File: src/rtl/cpu_io_bridge_pkg.sv
// Shared definitions for the CPU I/O bridge: data width and interrupt FSM states.
package cpu_io_pkg;

  localparam int DATA_W = 8;

  typedef enum logic [1:0] {
    IDLE  = 2'd0,
    PULSE = 2'd1,
    WAIT  = 2'd2
  } int_state_e;

endpackage

File: src/rtl/cpu_io_bridge_if.sv
// Bus bundle between the CPU/external side (master) and the bridge (slave).
interface cpu_io_bridge_if;
  import cpu_io_pkg::*;

  logic [DATA_W-1:0] ext_rx_data;
  logic              ext_rx_valid;
  logic              ext_rx_ready;
  logic [DATA_W-1:0] i_port;
  logic              cpu_in_rd;
  logic              int_sig;
  logic [DATA_W-1:0] o_port;
  logic              cpu_out_wr;
  logic [DATA_W-1:0] ext_tx_data;
  logic              ext_tx_valid;
  logic              ext_tx_ready;
  logic              tx_drop;

  modport master (
    output ext_rx_data, ext_rx_valid, cpu_in_rd, o_port, cpu_out_wr, ext_tx_ready,
    input  ext_rx_ready, i_port, int_sig, ext_tx_data, ext_tx_valid, tx_drop
  );

  modport slave (
    input  ext_rx_data, ext_rx_valid, cpu_in_rd, o_port, cpu_out_wr, ext_tx_ready,
    output ext_rx_ready, i_port, int_sig, ext_tx_data, ext_tx_valid, tx_drop
  );

endinterface

File: src/rtl/cpu_io_bridge_sync_fifo.sv
// Single-clock FIFO with a combinational head output (zero when empty).
// A push into a full FIFO is accepted only when a pop happens in the same cycle.
module sync_fifo #(
  parameter int WIDTH = 8,
  parameter int DEPTH = 4
) (
  input  logic             clk,
  input  logic             rst,
  input  logic             push,
  input  logic             pop,
  input  logic [WIDTH-1:0] din,
  output logic [WIDTH-1:0] dout,
  output logic             full,
  output logic             empty
);

  localparam int AW = $clog2(DEPTH);

  logic [WIDTH-1:0] mem_q [DEPTH];
  logic [AW-1:0]    wr_ptr_q;
  logic [AW-1:0]    rd_ptr_q;
  logic [AW:0]      count_q;
  logic             push_ok;
  logic             pop_ok;

  assign full    = (count_q == (AW+1)'(DEPTH));
  assign empty   = (count_q == {(AW+1){1'b0}});
  assign pop_ok  = pop & ~empty;
  assign push_ok = push & (~full | pop_ok);
  assign dout    = empty ? {WIDTH{1'b0}} : mem_q[rd_ptr_q];

  always_ff @(posedge clk or posedge rst) begin
    if (rst) begin
      for (int i = 0; i < DEPTH; i++) begin
        mem_q[i] <= {WIDTH{1'b0}};
      end
      wr_ptr_q <= {AW{1'b0}};
      rd_ptr_q <= {AW{1'b0}};
      count_q  <= {(AW+1){1'b0}};
    end else begin
      if (push_ok) begin
        mem_q[wr_ptr_q] <= din;
        wr_ptr_q        <= wr_ptr_q + AW'(1);
      end
      if (pop_ok) begin
        rd_ptr_q <= rd_ptr_q + AW'(1);
      end
      case ({push_ok, pop_ok})
        2'b10:   count_q <= count_q + (AW+1)'(1);
        2'b01:   count_q <= count_q - (AW+1)'(1);
        default: count_q <= count_q;
      endcase
    end
  end

endmodule

File: src/rtl/cpu_io_bridge.sv
// CPU I/O bridge: RX FIFO feeding i_port with interrupt pulses, TX FIFO draining o_port writes.
// Optional internal TX->RX path enabled by defining IO_LOOPBACK_EN.
module cpu_io_bridge
  import cpu_io_pkg::*;
#(
  parameter int RX_DEPTH   = 4,
  parameter int TX_DEPTH   = 4,
  parameter int INT_CYCLES = 2
) (
  input  logic clk,
  input  logic rst,
`ifdef IO_LOOPBACK_EN
  input  logic loopback,
`endif
  cpu_io_bridge_if.slave io
);

  localparam int CNT_W = $clog2(INT_CYCLES + 1);

  logic [DATA_W-1:0] rx_din;
  logic [DATA_W-1:0] rx_dout;
  logic [DATA_W-1:0] tx_dout;
  logic              rx_push;
  logic              rx_pop;
  logic              rx_full;
  logic              rx_empty;
  logic              tx_pop;
  logic              tx_full;
  logic              tx_empty;
  logic              rx_ready;
  logic              tx_valid;
  logic              drop_d;
  logic              drop_q;
  int_state_e        state_q;
  logic [CNT_W-1:0]  cnt_q;
  logic              int_q;

  // Route RX source and TX sink either to the external ports or to each other.
  always_comb begin
    rx_push  = 1'b0;
    rx_din   = {DATA_W{1'b0}};
    tx_pop   = 1'b0;
    rx_ready = 1'b0;
    tx_valid = 1'b0;
`ifdef IO_LOOPBACK_EN
    if (loopback) begin
      rx_push = ~tx_empty & ~rx_full;
      rx_din  = tx_dout;
      tx_pop  = ~tx_empty & ~rx_full;
    end else begin
      rx_ready = ~rx_full;
      tx_valid = ~tx_empty;
      rx_push  = io.ext_rx_valid & rx_ready;
      rx_din   = io.ext_rx_data;
      tx_pop   = tx_valid & io.ext_tx_ready;
    end
`else
    rx_ready = ~rx_full;
    tx_valid = ~tx_empty;
    rx_push  = io.ext_rx_valid & rx_ready;
    rx_din   = io.ext_rx_data;
    tx_pop   = tx_valid & io.ext_tx_ready;
`endif
  end

  assign rx_pop = io.cpu_in_rd & ~rx_empty;
  assign drop_d = drop_q | (io.cpu_out_wr & tx_full & ~tx_pop);

  sync_fifo #(.WIDTH(DATA_W), .DEPTH(RX_DEPTH)) u_rx_fifo (
    .clk   (clk),
    .rst   (rst),
    .push  (rx_push),
    .pop   (rx_pop),
    .din   (rx_din),
    .dout  (rx_dout),
    .full  (rx_full),
    .empty (rx_empty)
  );

  sync_fifo #(.WIDTH(DATA_W), .DEPTH(TX_DEPTH)) u_tx_fifo (
    .clk   (clk),
    .rst   (rst),
    .push  (io.cpu_out_wr),
    .pop   (tx_pop),
    .din   (io.o_port),
    .dout  (tx_dout),
    .full  (tx_full),
    .empty (tx_empty)
  );

  // Sticky record of a CPU write lost to a full TX FIFO.
  always_ff @(posedge clk or posedge rst) begin
    if (rst) begin
      drop_q <= 1'b0;
    end else begin
      drop_q <= drop_d;
    end
  end

  // Interrupt FSM: a read during the pulse aborts it; WAIT holds off until the CPU reads.
  always_ff @(posedge clk or posedge rst) begin
    if (rst) begin
      state_q <= IDLE;
      cnt_q   <= {CNT_W{1'b0}};
      int_q   <= 1'b0;
    end else begin
      case (state_q)
        IDLE: begin
          if (!rx_empty) begin
            state_q <= PULSE;
            cnt_q   <= CNT_W'(INT_CYCLES - 1);
            int_q   <= 1'b1;
          end else begin
            int_q   <= 1'b0;
          end
        end
        PULSE: begin
          if (rx_pop) begin
            state_q <= IDLE;
            int_q   <= 1'b0;
          end else if (cnt_q == {CNT_W{1'b0}}) begin
            state_q <= WAIT;
            int_q   <= 1'b0;
          end else begin
            cnt_q   <= cnt_q - CNT_W'(1);
            int_q   <= 1'b1;
          end
        end
        WAIT: begin
          int_q <= 1'b0;
          if (rx_pop) begin
            state_q <= IDLE;
          end else begin
            state_q <= WAIT;
          end
        end
        default: begin
          state_q <= IDLE;
          cnt_q   <= {CNT_W{1'b0}};
          int_q   <= 1'b0;
        end
      endcase
    end
  end

  assign io.ext_rx_ready = rx_ready;
  assign io.ext_tx_valid = tx_valid;
  assign io.ext_tx_data  = tx_dout;
  assign io.i_port       = rx_dout;
  assign io.int_sig      = int_q;
  assign io.tx_drop      = drop_q;

endmodule
File: src/flat_wrapper.sv
// flat-port wrapper written by rule: the top's interface ports become plain ports
module cpu_io_bridge_flat import cpu_io_pkg::*;
#(
  parameter int RX_DEPTH   = 4,
  parameter int TX_DEPTH   = 4,
  parameter int INT_CYCLES = 2
)
  (clk, rst, io_ext_rx_data, io_ext_rx_valid, io_cpu_in_rd, io_o_port, io_cpu_out_wr, io_ext_tx_ready, io_ext_rx_ready, io_i_port, io_int_sig, io_ext_tx_data, io_ext_tx_valid, io_tx_drop);
  cpu_io_bridge_if io_i ();
  input  logic clk;
  input  logic rst;
  input wire logic [$bits(io_i.ext_rx_data)-1:0] io_ext_rx_data;
  input wire logic [$bits(io_i.ext_rx_valid)-1:0] io_ext_rx_valid;
  input wire logic [$bits(io_i.cpu_in_rd)-1:0] io_cpu_in_rd;
  input wire logic [$bits(io_i.o_port)-1:0] io_o_port;
  input wire logic [$bits(io_i.cpu_out_wr)-1:0] io_cpu_out_wr;
  input wire logic [$bits(io_i.ext_tx_ready)-1:0] io_ext_tx_ready;
  output wire logic [$bits(io_i.ext_rx_ready)-1:0] io_ext_rx_ready;
  output wire logic [$bits(io_i.i_port)-1:0] io_i_port;
  output wire logic [$bits(io_i.int_sig)-1:0] io_int_sig;
  output wire logic [$bits(io_i.ext_tx_data)-1:0] io_ext_tx_data;
  output wire logic [$bits(io_i.ext_tx_valid)-1:0] io_ext_tx_valid;
  output wire logic [$bits(io_i.tx_drop)-1:0] io_tx_drop;
  assign io_i.ext_rx_data = io_ext_rx_data;
  assign io_i.ext_rx_valid = io_ext_rx_valid;
  assign io_i.cpu_in_rd = io_cpu_in_rd;
  assign io_i.o_port = io_o_port;
  assign io_i.cpu_out_wr = io_cpu_out_wr;
  assign io_i.ext_tx_ready = io_ext_tx_ready;
  assign io_ext_rx_ready = io_i.ext_rx_ready;
  assign io_i_port = io_i.i_port;
  assign io_int_sig = io_i.int_sig;
  assign io_ext_tx_data = io_i.ext_tx_data;
  assign io_ext_tx_valid = io_i.ext_tx_valid;
  assign io_tx_drop = io_i.tx_drop;
  cpu_io_bridge #(.RX_DEPTH(RX_DEPTH), .TX_DEPTH(TX_DEPTH), .INT_CYCLES(INT_CYCLES)) u_core (.clk(clk), .rst(rst), .io(io_i));
endmodule
File: config.mk
export PLATFORM = asap7
export DESIGN_NAME = cpu_io_bridge_flat
export DESIGN_NICKNAME = d
export VERILOG_FILES = /design/src/rtl/cpu_io_bridge_pkg.sv /design/src/rtl/cpu_io_bridge_if.sv /design/src/rtl/cpu_io_bridge_sync_fifo.sv /design/src/rtl/cpu_io_bridge.sv /design/src/flat_wrapper.sv
export SDC_FILE = /design/constraint.sdc
export NUM_CORES = 1
export LEC_CHECK = 0
export ABC_CLOCK_PERIOD_IN_PS = 1145
export BUFFER_PORTS_ARGS = -buffer_cell BUFx2_ASAP7_75t_R
export CELL_PAD_IN_SITES_DETAIL_PLACEMENT = 0
export CELL_PAD_IN_SITES_GLOBAL_PLACEMENT = 1
export CORE_UTILIZATION = 50
export CORNER = WC
export DETAILED_ROUTE_END_ITERATION = 8
export HOLD_SLACK_MARGIN = 3.0
export PLACE_DENSITY_LB_ADDON = 0.1
export REMOVE_ABC_BUFFERS = 1
export SETUP_SLACK_MARGIN = 20.0
export SYNTH_ARGS = -nofsm -noshare
export SYNTH_HDL_FRONTEND = slang
export SYNTH_SLANG_ARGS = --single-unit
File: constraint.sdc
# times in ps, capacitances in fF
create_clock -name clk -period 1145 [get_ports clk]
set_input_delay 229 -clock clk [delete_from_list [all_inputs] [get_ports clk]]
set_output_delay 229 -clock clk [all_outputs]
set_load 5 [all_outputs]
Word level (Yosys, flattened, before mapping)
Cells that the tools add are included.
Word-level totals
  bits in registers: 84
  latch bits: 0
  bits in read-only memories: 0
  memories kept: 0
  logic and storage cells: 105
  memory bits (writable): 0
  input port bits: 22
  output and inout bits: 20
Operators by class
  div/mod/pow operators: 0
  $mul: 0
  shift operators: 0
  $lt $le $gt $ge: 6
  bitwise logic cells: 22
  reduce and logical (&&, ||, !) cells: 10
  $add $sub $neg: 9
  equality and inequality tests: 12
  mux-type cells: 28
Operator list (count)
  bitwise mux 32 bit: 2
  two-way mux 8 bit: 8
  binary-select mux 8 bit (select 2 bit): 2
  demux 8 bit (select 2 bit): 2
  >= comparator 3 bit (second input constant): 4
  two-way mux 2 bit: 6
  inverter 2 -> 3 bit: 4
  case mux 2 bit (3 select lines): 2
  case mux 3 bit (2 select lines): 2
  AND 1 bit: 9
  adder 2 x 1 -> 2 bit (second input constant): 4
  adder 3 x 1 -> 3 bit (second input constant): 2
  equality test 2 x 1 -> 1 bit (second input constant): 3
  equality test 2 bit (second input constant): 3
  equality test 3 bit (second input constant): 2
  zero test 3 bit: 2
  less-than comparator 3 x 1 -> 1 bit (second input constant): 2
  != test 2 bit (second input constant): 3
  inverter 1 bit: 6
  subtractor 3 x 1 -> 3 bit (second input constant): 2
  zero test 2 bit: 2
  AND reduction 4 bit: 1
  nonzero test 2 bit: 2
  two-way mux 1 bit: 3
  other kinds (6): 9

Depth between registers and ports, before layout
Gate-level depths: netlist of run 1.
  word-level depth: 8
  mapped depth: 7
  gate-level depth less buffers: 4

Cells and area by module
Synthesis of run 1 repeated with hierarchy kept, for this count alone.
Second synthesis, totals
  cell total of the unflattened synthesis: 515
  area total of the unflattened synthesis: 70.071 sq um
By module, submodules not included
  sync_fifo at u_core.u_rx_fifo: sequential area each 14.784 sq um, cells each 239, area an instance 32.630 sq um, instances 1
  sync_fifo at u_core.u_tx_fifo: sequential area each 14.784 sq um, cells each 239, area an instance 32.615 sq um, instances 1
  cpu_io_bridge: sequential area each 2.274 sq um, cells each 37, area an instance 4.826 sq um, instances 1

Least setup slack after synthesis of run 1
OpenSTA, ideal clock, no wires.
  path kind: reg-to-output
  start: register u_core.u_tx_fifo.count_q[1]
  end: output io_ext_tx_data[0]
  required time: 916.0 ps
  stages on the path, launching flop included: 5
  setup slack: 600.5 ps
  arrival time: 315.5 ps
  buffers on the path: 1
  path through: DFFASRHQNx1 AND2x2 NAND2x1 BUFx2 OA21x2
Between the ends
  cells in the longest elaborated chain, start to end: 2
RTL lines
  start: declaration: line cpu_io_bridge_sync_fifo.sv:22  | logic [AW:0] count_q;
  start signal: assignment: line cpu_io_bridge_sync_fifo.sv:39  | count_q <= {(AW+1){1'b0}};
  start signal: assignment: line cpu_io_bridge_sync_fifo.sv:49  | 2'b10: count_q <= count_q + (AW+1)'(1);
  start signal: assignment: line cpu_io_bridge_sync_fifo.sv:50  | 2'b01: count_q <= count_q - (AW+1)'(1);
  zero test 3 bit: line cpu_io_bridge_sync_fifo.sv:27  | assign empty = (count_q == {(AW+1){1'b0}});
  two-way mux 8 bit: line cpu_io_bridge_sync_fifo.sv:30  | assign dout = empty ? {WIDTH{1'b0}} : mem_q[rd_ptr_q];
  end: declaration: line flat_wrapper.sv:21  | output wire logic [$bits(io_i.ext_tx_data)-1:0] io_ext_tx_data;
No other way between the ends.

Worst setup path after layout of run 1
  start: register u_core.u_tx_fifo.rd_ptr_q[0]
  end: output io_ext_tx_data[0]
Between the ends
  cells in the longest elaborated chain, start to end: 5
RTL lines
  start: declaration: line cpu_io_bridge_sync_fifo.sv:21  | logic [AW-1:0] rd_ptr_q;
  start signal: assignment: line cpu_io_bridge_sync_fifo.sv:38  | rd_ptr_q <= {AW{1'b0}};
  start signal: assignment: line cpu_io_bridge_sync_fifo.sv:46  | rd_ptr_q <= rd_ptr_q + AW'(1);
  inverter 2 -> 3 bit (not written as such): line cpu_io_bridge_sync_fifo.sv:30
  binary-select mux 8 bit (select 2 bit): line cpu_io_bridge_sync_fifo.sv:30
  two-way mux 8 bit (not written as such) (2 in a row): line cpu_io_bridge_sync_fifo.sv:30
  two-way mux 8 bit: line cpu_io_bridge_sync_fifo.sv:30
No other way between the ends. The select of a mux whose other input is x is not followed.

==> summary.txt, run 1 <==
Worst setup path
  • Crit path DAT: approximately 550 ps
  • Buf/Inv on CP: 2
  • Reg2Reg Depth: 4
  • WP data required: 916 ps
  • Startpoint Class: flip-flop
  • RR Endpoint: u_core.cnt_q[1]
  • CP top delay family: flip-flops
  • CP peak stage delay: 185 ps
  • CP cell instances: INVx2, NAND2x1, OA211x2, OA21x2, BUFx2
  • Kind of critical path: reg2out
  • Crit-path max FO: 18
  • Slowest CP cell: DFFASRHQNx1
  • Reg2reg start: u_core.u_rx_fifo.count_q[2]
  • Crit end category: output pin
  • Worst R2R Setup Slack: about 700 ps

Global route
  • GRT overflow: 0
  • Vias in the first global route: slightly above 4000
  • GR Util M4: 0.02143
  • Most Crowded Layer GR: M2
  • Global-route wire length before repair: ~2000 um
  • M3 usage: 0.1538
  • Largest net degree at the start of global routing: between 40 and 50
  • M2 usage: 0.2143
  • Total GRT Usage: 0.08498

Synthesis
  • Synthesized area: ~68 sq um
  • Synthesized flop and latch total: 84
  • Sequential element share of the synthesized area: 0.4702
  • Netlist cell types: 29
  • Synth warn: 1
  • Syn_area_per_cell: approximately 0.14 sq um
  • Post-Synthesis Cells: 473

Timing
  • Setup Skew: around 6.2 ps
  • Max Fclk: 1.277 GHz
  • Max_slew headroom: 0.2573
  • Worst Tran Pin Value: 237.7 ps
  • Endpoints failing setup: 0
  • Setup TNS: 0 ps
  • Minimum clock period: around 780 ps
  • Unrepaired setup endpoints after global routing: no
  • Final hold vios: 0
  • Final period util: 0.6840
  • Setup ws final: 361.8 ps
  • Final Max Slew Viols: 0

Routing
  • Via count: 4603
  • WL final: between 1000 and 1500 um
  • Pre-antenna DRT Iters: 2
  • Initial DRC Count: between 90 and 100
  • Avg Vias per Cell: 6.901
  • WL/cell: approximately 1.8 um
  • DRC: 0
  • Antenna-violating nets left: 0

Clocking
  • CTS resizes: 0
  • CTS HTree Levels: 3
  • # clock sinks: 84
  • Clock slew at reported path FFs: about 36 ps
  • CTS Hold Bufs: 0
  • Clock Tree Root: BUFx4
  • Setup Fix Bufs, Post-CTS: 0
  • Worst skew pair latency: between 90 and 100 ps
  • CTS Buf Count: 9
  • Max Root-Sink Buffers: 2
  • CTS tree: built

Floorplanning
  • I/O pin total: between 40 and 50
  • Core Footprint: approximately 130 sq um
  • DIE AREA: between 150 and 200 sq um
  • Initial Util: 0.5144
  • Rows: 42
  • Width of the die: 13.64 um
  • Die Height: around 14 um

Power
  • Power Dens Cells: 5484 mW/mm^2
  • Overall power: around 420 uW
  • Max VDD drop: ~0.0018 V
  • Leak: between 600 and 700 nW

Finish
  • Share of cells above drive strength 1: 0.3516
  • NumNets Final: 600
  • FILL cells: between 700 and 800
  • Antenna Cells: 0
  • Layout Cells excl Fill: about 670
  • Fin util: 0.5751
  • Area Growth Syn to Fin: 11.80%

Placement
  • Buffers on Ports: between 40 and 50
  • DPL Wire Length: 812.7 um
  • Placed Instances: between 600 and 700
  • Setup WS pre-CTS: 465.9 ps
  • Routability cong.: about 0.52

Min path
  • Min-delay worst type: reg2reg
  • Hold depth: 2
  • Source of the worst hold timing path: u_core.io.tx_drop
  • Hold EP: u_core.io.tx_drop

Flow run
  • Max_cap viols: 0

Run status
  • Status: finished, final reports clean
[worst register-to-register path, stage delays in order (launching register included)]
cell	delay, ps
DFFASRHQNx1	142
NAND3x1	137
NAND2x1	72
AOI211x1	31
OA21x2	40
[state kept, by name, summed over array words and instances, names as in the netlist, 3 cells and up]
signal and cells:
u_core.u_rx_fifo.mem_q 32, u_core.u_tx_fifo.mem_q 32, u_core.u_rx_fifo.count_q 3, u_core.u_tx_fifo.count_q 3
[cell type report]
type | instances | area [sq um] | area share
sequential | 84 | 31.84 | 0.4206
multi-input combinational | 294 | 29.93 | 0.3953
tie | 84 | 3.674 | 0.04853
timing repair buffer | 43 | 3.149 | 0.04159
inverter | 62 | 2.756 | 0.03640
tap | 84 | 2.449 | 0.03235
clock buffer | 14 | 1.750 | 0.02311
clock inverter | 2 | 0.1604 | 0.002118
[synth_stat cells]
cell type / number / area (sq um)
AO21x1: 30 / 2.624
XNOR2x2: 8 / 1.283
INVx2: 1 / 0.05832
NAND2x2: 3 / 0.4374
BUFx2: 12 / 0.8748
BUFx6f: 8 / 1.166
OAI21x1: 4 / 0.4666
AO211x2: 3 / 0.6998
TIEHIx1: 1 / 0.04374
DFFASRHQNx1: 84 / 31.84
NAND3x1: 1 / 0.1604
OR4x1: 1 / 0.1021
OR3x1: 8 / 0.6998
AO32x1: 3 / 0.3499
AND3x1: 10 / 0.8748
AND4x1: 3 / 0.3062
AOI21x1: 3 / 0.3499
OR2x2: 3 / 0.2624
AO221x1: 1 / 0.1458
NOR2x1: 2 / 0.1750
INVx1: 61 / 2.668
BUFx3: 9 / 0.7873
AOI211x1: 1 / 0.1750
OA211x2: 38 / 4.432
BUFx4f: 3 / 0.3499
NAND2x1: 83 / 7.261
OA21x2: 82 / 8.369
AND2x2: 5 / 0.4374
XOR2x2: 2 / 0.3208
[metrics by stage]
step / cell area (sq um) / hold slack, ps
2_1_floorplan: 68.18 / 100.4
3_3_place_gp: 73.80 / 99.60
3_5_place_dp: 73.80 / 99.64
4_1_cts: 75.71 / 99.75
5_1_grt: 75.71 / 102.0
6_report: 75.71 / 99.07
[placed cells by master, fill, tap and decap left out, types with 4 or more instances in the layout]
cell type | Yosys | layout
DFFASRHQNx1 | 84 | 84
TIEHIx1 | 1 | 84
NAND2x1 | 83 | 83
OA21x2 | 82 | 82
INVx1 | 61 | 60
BUFx2 | 12 | 43
OA211x2 | 38 | 38
AO21x1 | 30 | 30
AND3x1 | 10 | 10
BUFx4 | 0 | 9
XNOR2x2 | 8 | 8
OR3x1 | 8 | 8
AND2x2 | 5 | 5
OAI21x1 | 4 | 4
[kinds of logic after synthesis]
logic type	count (synthesis)	share of synthesized area
and+or+nand+nor	119	0.1582
buffers and inverters	94	0.08719
DFF	84	0.4702
AOI/OAI and AO/OA	165	0.2601
other	1	0.0006459
xor gates and xnor gates	10	0.02368
[power by group]
part / leakage (nW) / switching (mW) / internal, mW / total [mW]
Sequential: 220 / 0.0317 / 0.119 / 0.151
Clock: 33.4 / 0.0228 / 0.0226 / 0.0454
Combinational: 378 / 0.106 / 0.112 / 0.219
Total: 631 / 0.161 / 0.254 / 0.415
[worst max-delay path by stage]
stage / startpoint / cells past startpoint / endpoint / slack [ps]
finish: u_core.u_tx_fifo.rd_ptr_q[0] / 5 / io_ext_tx_data[0] / 362
global route: u_core.u_tx_fifo.rd_ptr_q[0] / 5 / io_ext_tx_data[0] / 324
CTS: u_core.u_tx_fifo.rd_ptr_q[0] / 5 / io_ext_tx_data[0] / 356
detailed placement: u_core.u_tx_fifo.rd_ptr_q[0] / 5 / io_ext_tx_data[0] / 466
global placement: u_core.u_tx_fifo.rd_ptr_q[0] / 5 / io_ext_tx_data[4] / 475
floorplan: rst / 1 / u_core.cnt_q[0] / 527
[layer usage]
layer	vias up	wire [um]
M3	240	563
M5	0	39
M1	1695	-
M2	2628	523
M7	-	0
M6	0	0
M4	40	99
Power figures use the tool's default switching activity.
==> run 2, diff against run 1 <==
ABC_AREA = 1   (was unset)
ABC_CLOCK_PERIOD_IN_PS = 730   (was 1145)
clock period = 730 ps   (was 1145 ps; I/O delays follow)
==> run 2 against run 1 <==
  * Worst setup slack got worse by 290 ps
  * Clock skew rose by 0.27 ps
  * Register-to-register slack got worse by 490 ps
  * Critical path depth rose by 1
  * Design area barely moved
  * Global-route usage fell by 0.35 points
  * Clock power rose by 57%
  * Sequential power rose by 51%
  * Total power rose by 51%
  * Via count fell by 9.4%
  * Utilization rose by 0.24 points
  * Die area fell by 0.69%
  * Critical endpoint is now io_i_port[2]
  * Highest routed layer unchanged
==> summary.txt, run 2 <==
Clocking
  • CTS HTree Levels: 3 (unchanged)
  • Max Root-Sink Buffers: 2 (unchanged)
  • Worst skew pair latency: 93 ps (about the same)
  • # clock sinks: 84 (unchanged)
  • CTS Buf Count: 9 (unchanged)
  • CTS Hold Bufs: 0 (unchanged)
  • Clock slew at reported path FFs: 37 ps (about the same)
  • Clock Tree Root: BUFx4
  • CTS resizes: 0 (unchanged)
  • Setup Fix Bufs, Post-CTS: 0 (unchanged)
  • CTS tree: built

Worst setup path
  • CP peak stage delay: 99 ps (-85 ps)
  • Crit path DAT: 513 ps (-41 ps)
  • Worst R2R Setup Slack: 216 ps (-485 ps)
  • Slowest CP cell: INVx1
  • CP top delay family: buffers and inverters
  • RR Endpoint: u_core.u_rx_fifo.mem_q[28]
  • Crit path launch: u_core.u_rx_fifo.rd_ptr_q[1]
  • Worst Setup EP: io_i_port[2]
  • WP data required: 584 ps (-332 ps)
  • CP cell instances: BUFx2, INVx1, AO21x1, AO21x1, AOI21x1, BUFx2
  • Kind of critical path: reg2out
  • Buf/Inv on CP: 3 (+1)
  • Crit end category: output pin
  • Critical Path Stages: 6 (+1)
  • Crit-path max FO: 17 (-1)
  • Reg2reg start: u_core.u_rx_fifo.count_q[1]
  • Reg2Reg Depth: 6 (+2)
  • Startpoint Class: flip-flop

Floorplanning
  • Core Footprint: 131.0 sq um (-0.46%)
  • Initial Util: 0.5127 (-0.001711)
  • Rows: 42 (unchanged)
  • Die Height: 13.59 um (-0.34%)
  • Width of the die: 13.59 um (-0.34%)
  • I/O pin total: 42 (unchanged)
  • DIE AREA: 184.7 sq um (-0.69%)

Placement
  • DPL Wire Length: 799.1 um (-1.7%)
  • Placed Instances: 631 (-3.1%)
  • Cell area after placement: 73.77 sq um (about the same)
  • Buffers on Ports: 41 (unchanged)
  • Routability cong.: 0.5206 (+0.97%)

Global route
  • GRT overflow: 0 (unchanged)
  • Global-route wire length before repair: 1884 um (-3.9%)
  • Vias in the first global route: 3985 (-2.5%)
  • Largest net degree at the start of global routing: 50 (+11%)
  • Total GRT Usage: 0.08150 (-0.003486)

Timing
  • Worst Tran Pin Value: 259.5 ps (+21.87 ps)
  • Unrepaired setup endpoints after global routing: no
  • Minimum clock period: between 600 and 700 ps
  • Setup TNS: 0 ps (unchanged)
  • Final Max Slew Viols: 0 (unchanged)
  • Endpoints failing setup: 0 (unchanged)
  • Max Fclk: 1.518 GHz
  • Final hold vios: 0 (unchanged)
  • Setup Skew: 6.489 ps (+0.2653 ps)
  • Final period util: 0.9027
  • Max_slew headroom: 0.1890 (-0.06835)

Finish
  • Regs by FF count: u_core.u_rx_fifo.mem_q: 32 flops, u_core.u_tx_fifo.mem_q: 32 flops
  • Combined flip-flop and latch cell area: 31.84 sq um (unchanged)
  • Commonest non-fill, non-tap cells in the layout: 84 x DFFASRHQNx1, 84 x TIEHIx1, 73 x AO21x1
  • Layout Cells excl Fill: 646 (-3.1%)
  • Final instance area: 75.67 sq um (about the same)
  • Area Growth Syn to Fin: 12.63%
  • Antenna Cells: 0 (unchanged)
  • FILL cells: 733 (-2.9%)
  • Multi-input logic area: 30.41 sq um (+1.6%)
  • NumNets Final: 580 (-3.3%)
  • Share of cells above drive strength 1: 0.1851 (-0.1666)

Routing
  • Via count: 4172 (-9.4%)
  • WL final: 1129 um (-7.8%)
  • WL M2: 422 um (-19%)
  • Initial DRC Count: 97 (-1.0%)
  • WL/cell: 1.748 um (-4.8%)
  • M3 wire length: 598 um (+6.2%)
  • Antenna-violating nets left: 0 (unchanged)
  • Avg Vias per Cell: 6.458 (-6.4%)
  • Pre-antenna DRT Iters: 2 (unchanged)
  • WL M4: 70 um (-29%)
  • DRC: 0 (unchanged)

Synthesis
  • Top cell type's share of synthesized area: 0.4740 (+0.003775)
  • Most common cell in the netlist: DFFASRHQNx1
  • Netlist cell types: 28 (-3.4%)
  • Predominant post-synthesis flop cell: DFFASRHQNx1
  • Synth area leaders: DFFASRHQNx1 47%, OAI21x1 12%, AO21x1 9.5%, NAND2x1 8.5%, AOI21x1 3.6%
  • Synthesized area: 67.19 sq um (-0.80%)
  • Syn_area_per_cell: 0.1534 sq um (+7.1%)
  • Synth warn: 1 (unchanged)
  • Asr flop ratio synth: 1.000 (unchanged)
  • Sequential element share of the synthesized area: 0.4740 (+0.003775)
  • Post-Synthesis Cells: 438 (-7.4%)
  • Synthesized flop and latch total: 84 (unchanged)
  • Leading area contributor after synthesis: DFFASRHQNx1
  • Top cells by count, synth: 84 x DFFASRHQNx1, 73 x AO21x1, 68 x OAI21x1

Run status
  • Status: finished, final reports clean

Power
  • Power Dens Cells: 8281 mW/mm^2 (+51%)
  • Leak: 620.0 nW (-1.7%)
  • Max VDD drop: 0.002609 V (+49%)
  • Overall power: 626.7 uW (+51%)

Min path
  • Min-delay worst type: reg2reg
  • Hold depth: 1 (-1)

Flow run
  • Max_cap viols: 0 (unchanged)
run 2: final cells by class:
class | instances | share of cell area
Sequential cell | 84 | 0.4208
Clock buffer | 15 | 0.02505
Timing Repair Buffer | 47 | 0.04566
Inverter | 43 | 0.02563
Tap cell | 84 | 0.03237
Tie cell | 84 | 0.04855
Multi-Input combinational cell | 289 | 0.4019
run 2: logic make-up (layout without fill, tap and decap cells):
family	count (synthesis)	in the layout	share of synthesized area
flip-flops	84	84	0.4740
other	1	84	0.0006510
AO/OA/AOI/OAI	163	163	0.2511
AND/OR/NAND/NOR	113	113	0.1706
buffers and inverters	64	105	0.07270
XOR/XNOR	13	13	0.03103
run 2: power breakdown:
part | internal, mW | leakage, nW | switching [mW]
clock | 0.0372 | 33.2 | 0.0342
sequential | 0.183 | 196 | 0.0442
combinational | 0.138 | 390 | 0.189
run 2: worst min path at each step:
stage	from	end	slack (ps)
6_report	u_core.u_tx_fifo.mem_q[19]	u_core.u_tx_fifo.mem_q[19]	80
3_3_place_gp	u_core.u_tx_fifo.mem_q[11]	u_core.u_tx_fifo.mem_q[11]	80
4_1_cts	io_cpu_out_wr	u_core.io.tx_drop	77
5_1_grt	io_cpu_out_wr	u_core.io.tx_drop	72
3_5_place_dp	u_core.u_tx_fifo.mem_q[19]	u_core.u_tx_fifo.mem_q[19]	81
2_1_floorplan	u_core.u_rx_fifo.mem_q[5]	u_core.u_rx_fifo.mem_q[5]	78
run 2: metrics by stage:
stage | worst slack, ps | hold slack, ps | utilization
6_report | 71.03 | 79.69 | 0.5774
5_1_grt | 48.51 | 72.31 | 0.5774
4_1_cts | 72.05 | 77.28 | 0.5774
3_5_place_dp | 180.1 | 81.29 | 0.5630
3_3_place_gp | 184.0 | 80.26 | 0.5630
2_1_floorplan | 194.8 | 77.55 | -
run 2: routing by layer:
metal / GRT usage / vias up / part of all wire
M2: 0.1741 / 2375 / 0.37
M7: 0 / - / 0
M3: 0.1746 / 164 / 0.53
M4: 0.01868 / 42 / 0.062
M5: 0.03032 / 0 / 0.034
M1: - / 1591 / -
M6: 0 / 0 / 0
==> run 3, diff against run 2 <==
CORE_MARGIN = 1.2   (was unset)
CORE_UTILIZATION = 40   (was 50)
GPL_ROUTABILITY_DRIVEN = 0   (was unset)
==> run 3 against run 2 <==
  * Utilization is 11 points lower
  * Sequential cell count stayed put
  * Die area is 28% higher
  * Fmax is 1.0% higher
  * Global-route usage is 1.4 points lower
  * Design area is 0.37% higher
  * Register-to-register slack worse by 2 ps
  * Clock power is 2% lower
  * First-iteration DRC count is 6.2% lower
  * Total power hardly changed
  * Critical endpoint is now io_i_port[4]
  * Largest power group unchanged
==> summary.txt, run 3 (synthesis results as in run 2) <==
Finish
  • Final instance area: 75.95 sq um (+0.37%)
  • NumNets Final: 580 (unchanged)
  • Antenna Cells: 0 (unchanged)
  • Fin util: 0.4637 (-0.1137)
  • Area Growth Syn to Fin: 13.04%
  • Share of cells above drive strength 1: 0.1851 (unchanged)
  • Commonest non-fill, non-tap cells in the layout: 84 x DFFASRHQNx1, 84 x TIEHIx1, 73 x AO21x1
  • Regs by FF count: u_core.u_rx_fifo.mem_q: 32 flops, u_core.u_tx_fifo.mem_q: 32 flops

Timing
  • Endpoints failing setup: 0 (unchanged)
  • Final period util: 0.8937 (-0.009046)
  • Final Max Slew Viols: 0 (unchanged)
  • Minimum clock period: 652.4 ps (-6.603 ps)
  • Setup TNS: 0 ps (unchanged)
  • Setup ws final: 77.63 ps (+6.603 ps)
  • Unrepaired setup endpoints after global routing: no
  • Worst Tran Pin Value: 267.7 ps (+8.211 ps)
  • Hold WS: 78.64 ps (-1.048 ps)
  • Max_slew headroom: 0.1633 (-0.02566)
  • Setup Skew: 5.784 ps (-0.7044 ps)
  • Final hold vios: 0 (unchanged)
  • Max Fclk: 1.533 GHz (+1.0%)

Clocking
  • Clock slew at reported path FFs: 37 ps (about the same)
  • Setup Fix Bufs, Post-CTS: 0 (unchanged)
  • CTS Buf Count: 9 (unchanged)
  • Max Root-Sink Buffers: 2 (unchanged)
  • Clock Tree Root: BUFx4
  • CTS HTree Levels: 3 (unchanged)
  • CTS tree: built
  • Worst skew pair latency: 93 ps (about the same)
  • CTS Hold Bufs: 0 (unchanged)
  • CTS resizes: 0 (unchanged)
  • # clock sinks: 84 (unchanged)

Routing
  • Initial DRC Count: 91 (-6.2%)
  • WL/cell: 1.863 um (+6.6%)
  • Pre-antenna DRT Iters: 2 (unchanged)
  • Antenna-violating nets left: 0 (unchanged)
  • Avg Vias per Cell: 6.328 (-2.0%)
  • Via count: 4151 (-0.50%)
  • DRC: 0 (unchanged)
  • WL final: 1222 um (+8.2%)

Worst setup path
  • Crit-path max FO: 17 (unchanged)
  • WP data required: 584 ps (about the same)
  • Kind of critical path: reg2out
  • Crit end category: output pin
  • Crit path DAT: 506 ps (-7 ps)
  • Worst R2R Setup Slack: 214 ps (-2 ps)
  • Startpoint Class: flip-flop

Power
  • Leak: 620.8 nW (+0.13%)
  • Power Dens Cells: 8253 mW/mm^2 (-0.35%)
  • Max VDD drop: 0.001726 V (-34%)

Global route
  • Global-route wire length before repair: 2001 um (+6.2%)
  • Vias in the first global route: 4005 (+0.50%)
  • Largest net degree at the start of global routing: 45 (-10%)
  • Total GRT Usage: 0.06799 (-0.01351)
  • GRT overflow: 0 (unchanged)

Floorplanning
  • Die Height: 15.36 um (+13%)
  • Width of the die: 15.36 um (+13%)
  • I/O pin total: 42 (unchanged)
  • Core Footprint: 163.8 sq um (+25%)
  • Initial Util: 0.4102 (-0.1025)
  • Rows: 47 (+12%)
  • DIE AREA: 235.9 sq um (+28%)

Flow run
  • Max_cap viols: 0 (unchanged)

Placement
  • Cell area after placement: 74.12 sq um (+0.47%)
  • Buffers on Ports: 41 (unchanged)
  • DPL Wire Length: 847.1 um (+6.0%)
  • Setup WS pre-CTS: 177.4 ps (-2.688 ps)

Run status
  • Status: finished, final reports clean

Min path
  • Min-delay worst type: in2reg
## run 3: layer usage
layer | GRT usage | up-vias | routed length [um]
M7 | 0 | - | 0
M6 | 0 | 0 | 0
M4 | 0.01612 | 37 | 53
M3 | 0.1406 | 138 | 639
M2 | 0.1516 | 2385 | 493
M1 | - | 1591 | -
M5 | 0.02247 | 0 | 36
## run 3: cell type report
cell class,instances,area (sq um)
clock buffer,15,1.823
fill,904,87.83
tie,84,3.674
multi-input combinational,289,30.41
tap,94,2.741
inverter,43,1.939
timing repair buffer,47,3.514
sequential,84,31.84
## run 3: worst max-delay path, stage by stage (launching register included)
cell and delay [ps]:
DFFASRHQNx1 84, BUFx2 65, INVx1 98, AO21x1 57, AO21x1 36, AOI21x1 20, BUFx2 49
## run 3: metrics by stage
| stage | instances | power, mW |
|---|---|---|
| after floorplan | 500 | 0.4974 |
| after global placement | 641 | 0.5610 |
| after detailed placement | 641 | 0.5646 |
| after CTS | 656 | 0.6341 |
| after global routing | 656 | 0.6562 |
| final | 656 | 0.6268 |
## run 3: power by group
group | total (mW) | internal, mW | switching, mW
clock | 0.0700 | 0.0356 | 0.0344
combinational | 0.329 | 0.138 | 0.190
sequential | 0.228 | 0.183 | 0.0445
total | 0.627 | 0.357 | 0.269
## run 3: final timing paths
path                                              start                         end  cells past startpoint
max                        u_core.u_rx_fifo.rd_ptr_q[1]                io_i_port[4]                      6
min                                       io_cpu_out_wr           u_core.io.tx_drop                      2
max reg2reg                 u_core.u_rx_fifo.count_q[0]  u_core.u_rx_fifo.mem_q[11]                      7
min reg2reg                   u_core.u_tx_fifo.mem_q[3]   u_core.u_tx_fifo.mem_q[3]                      1
max in group asynchronous                           rst  u_core.u_rx_fifo.mem_q[18]                      3
min in group asynchronous                           rst  u_core.u_tx_fifo.mem_q[17]                      2
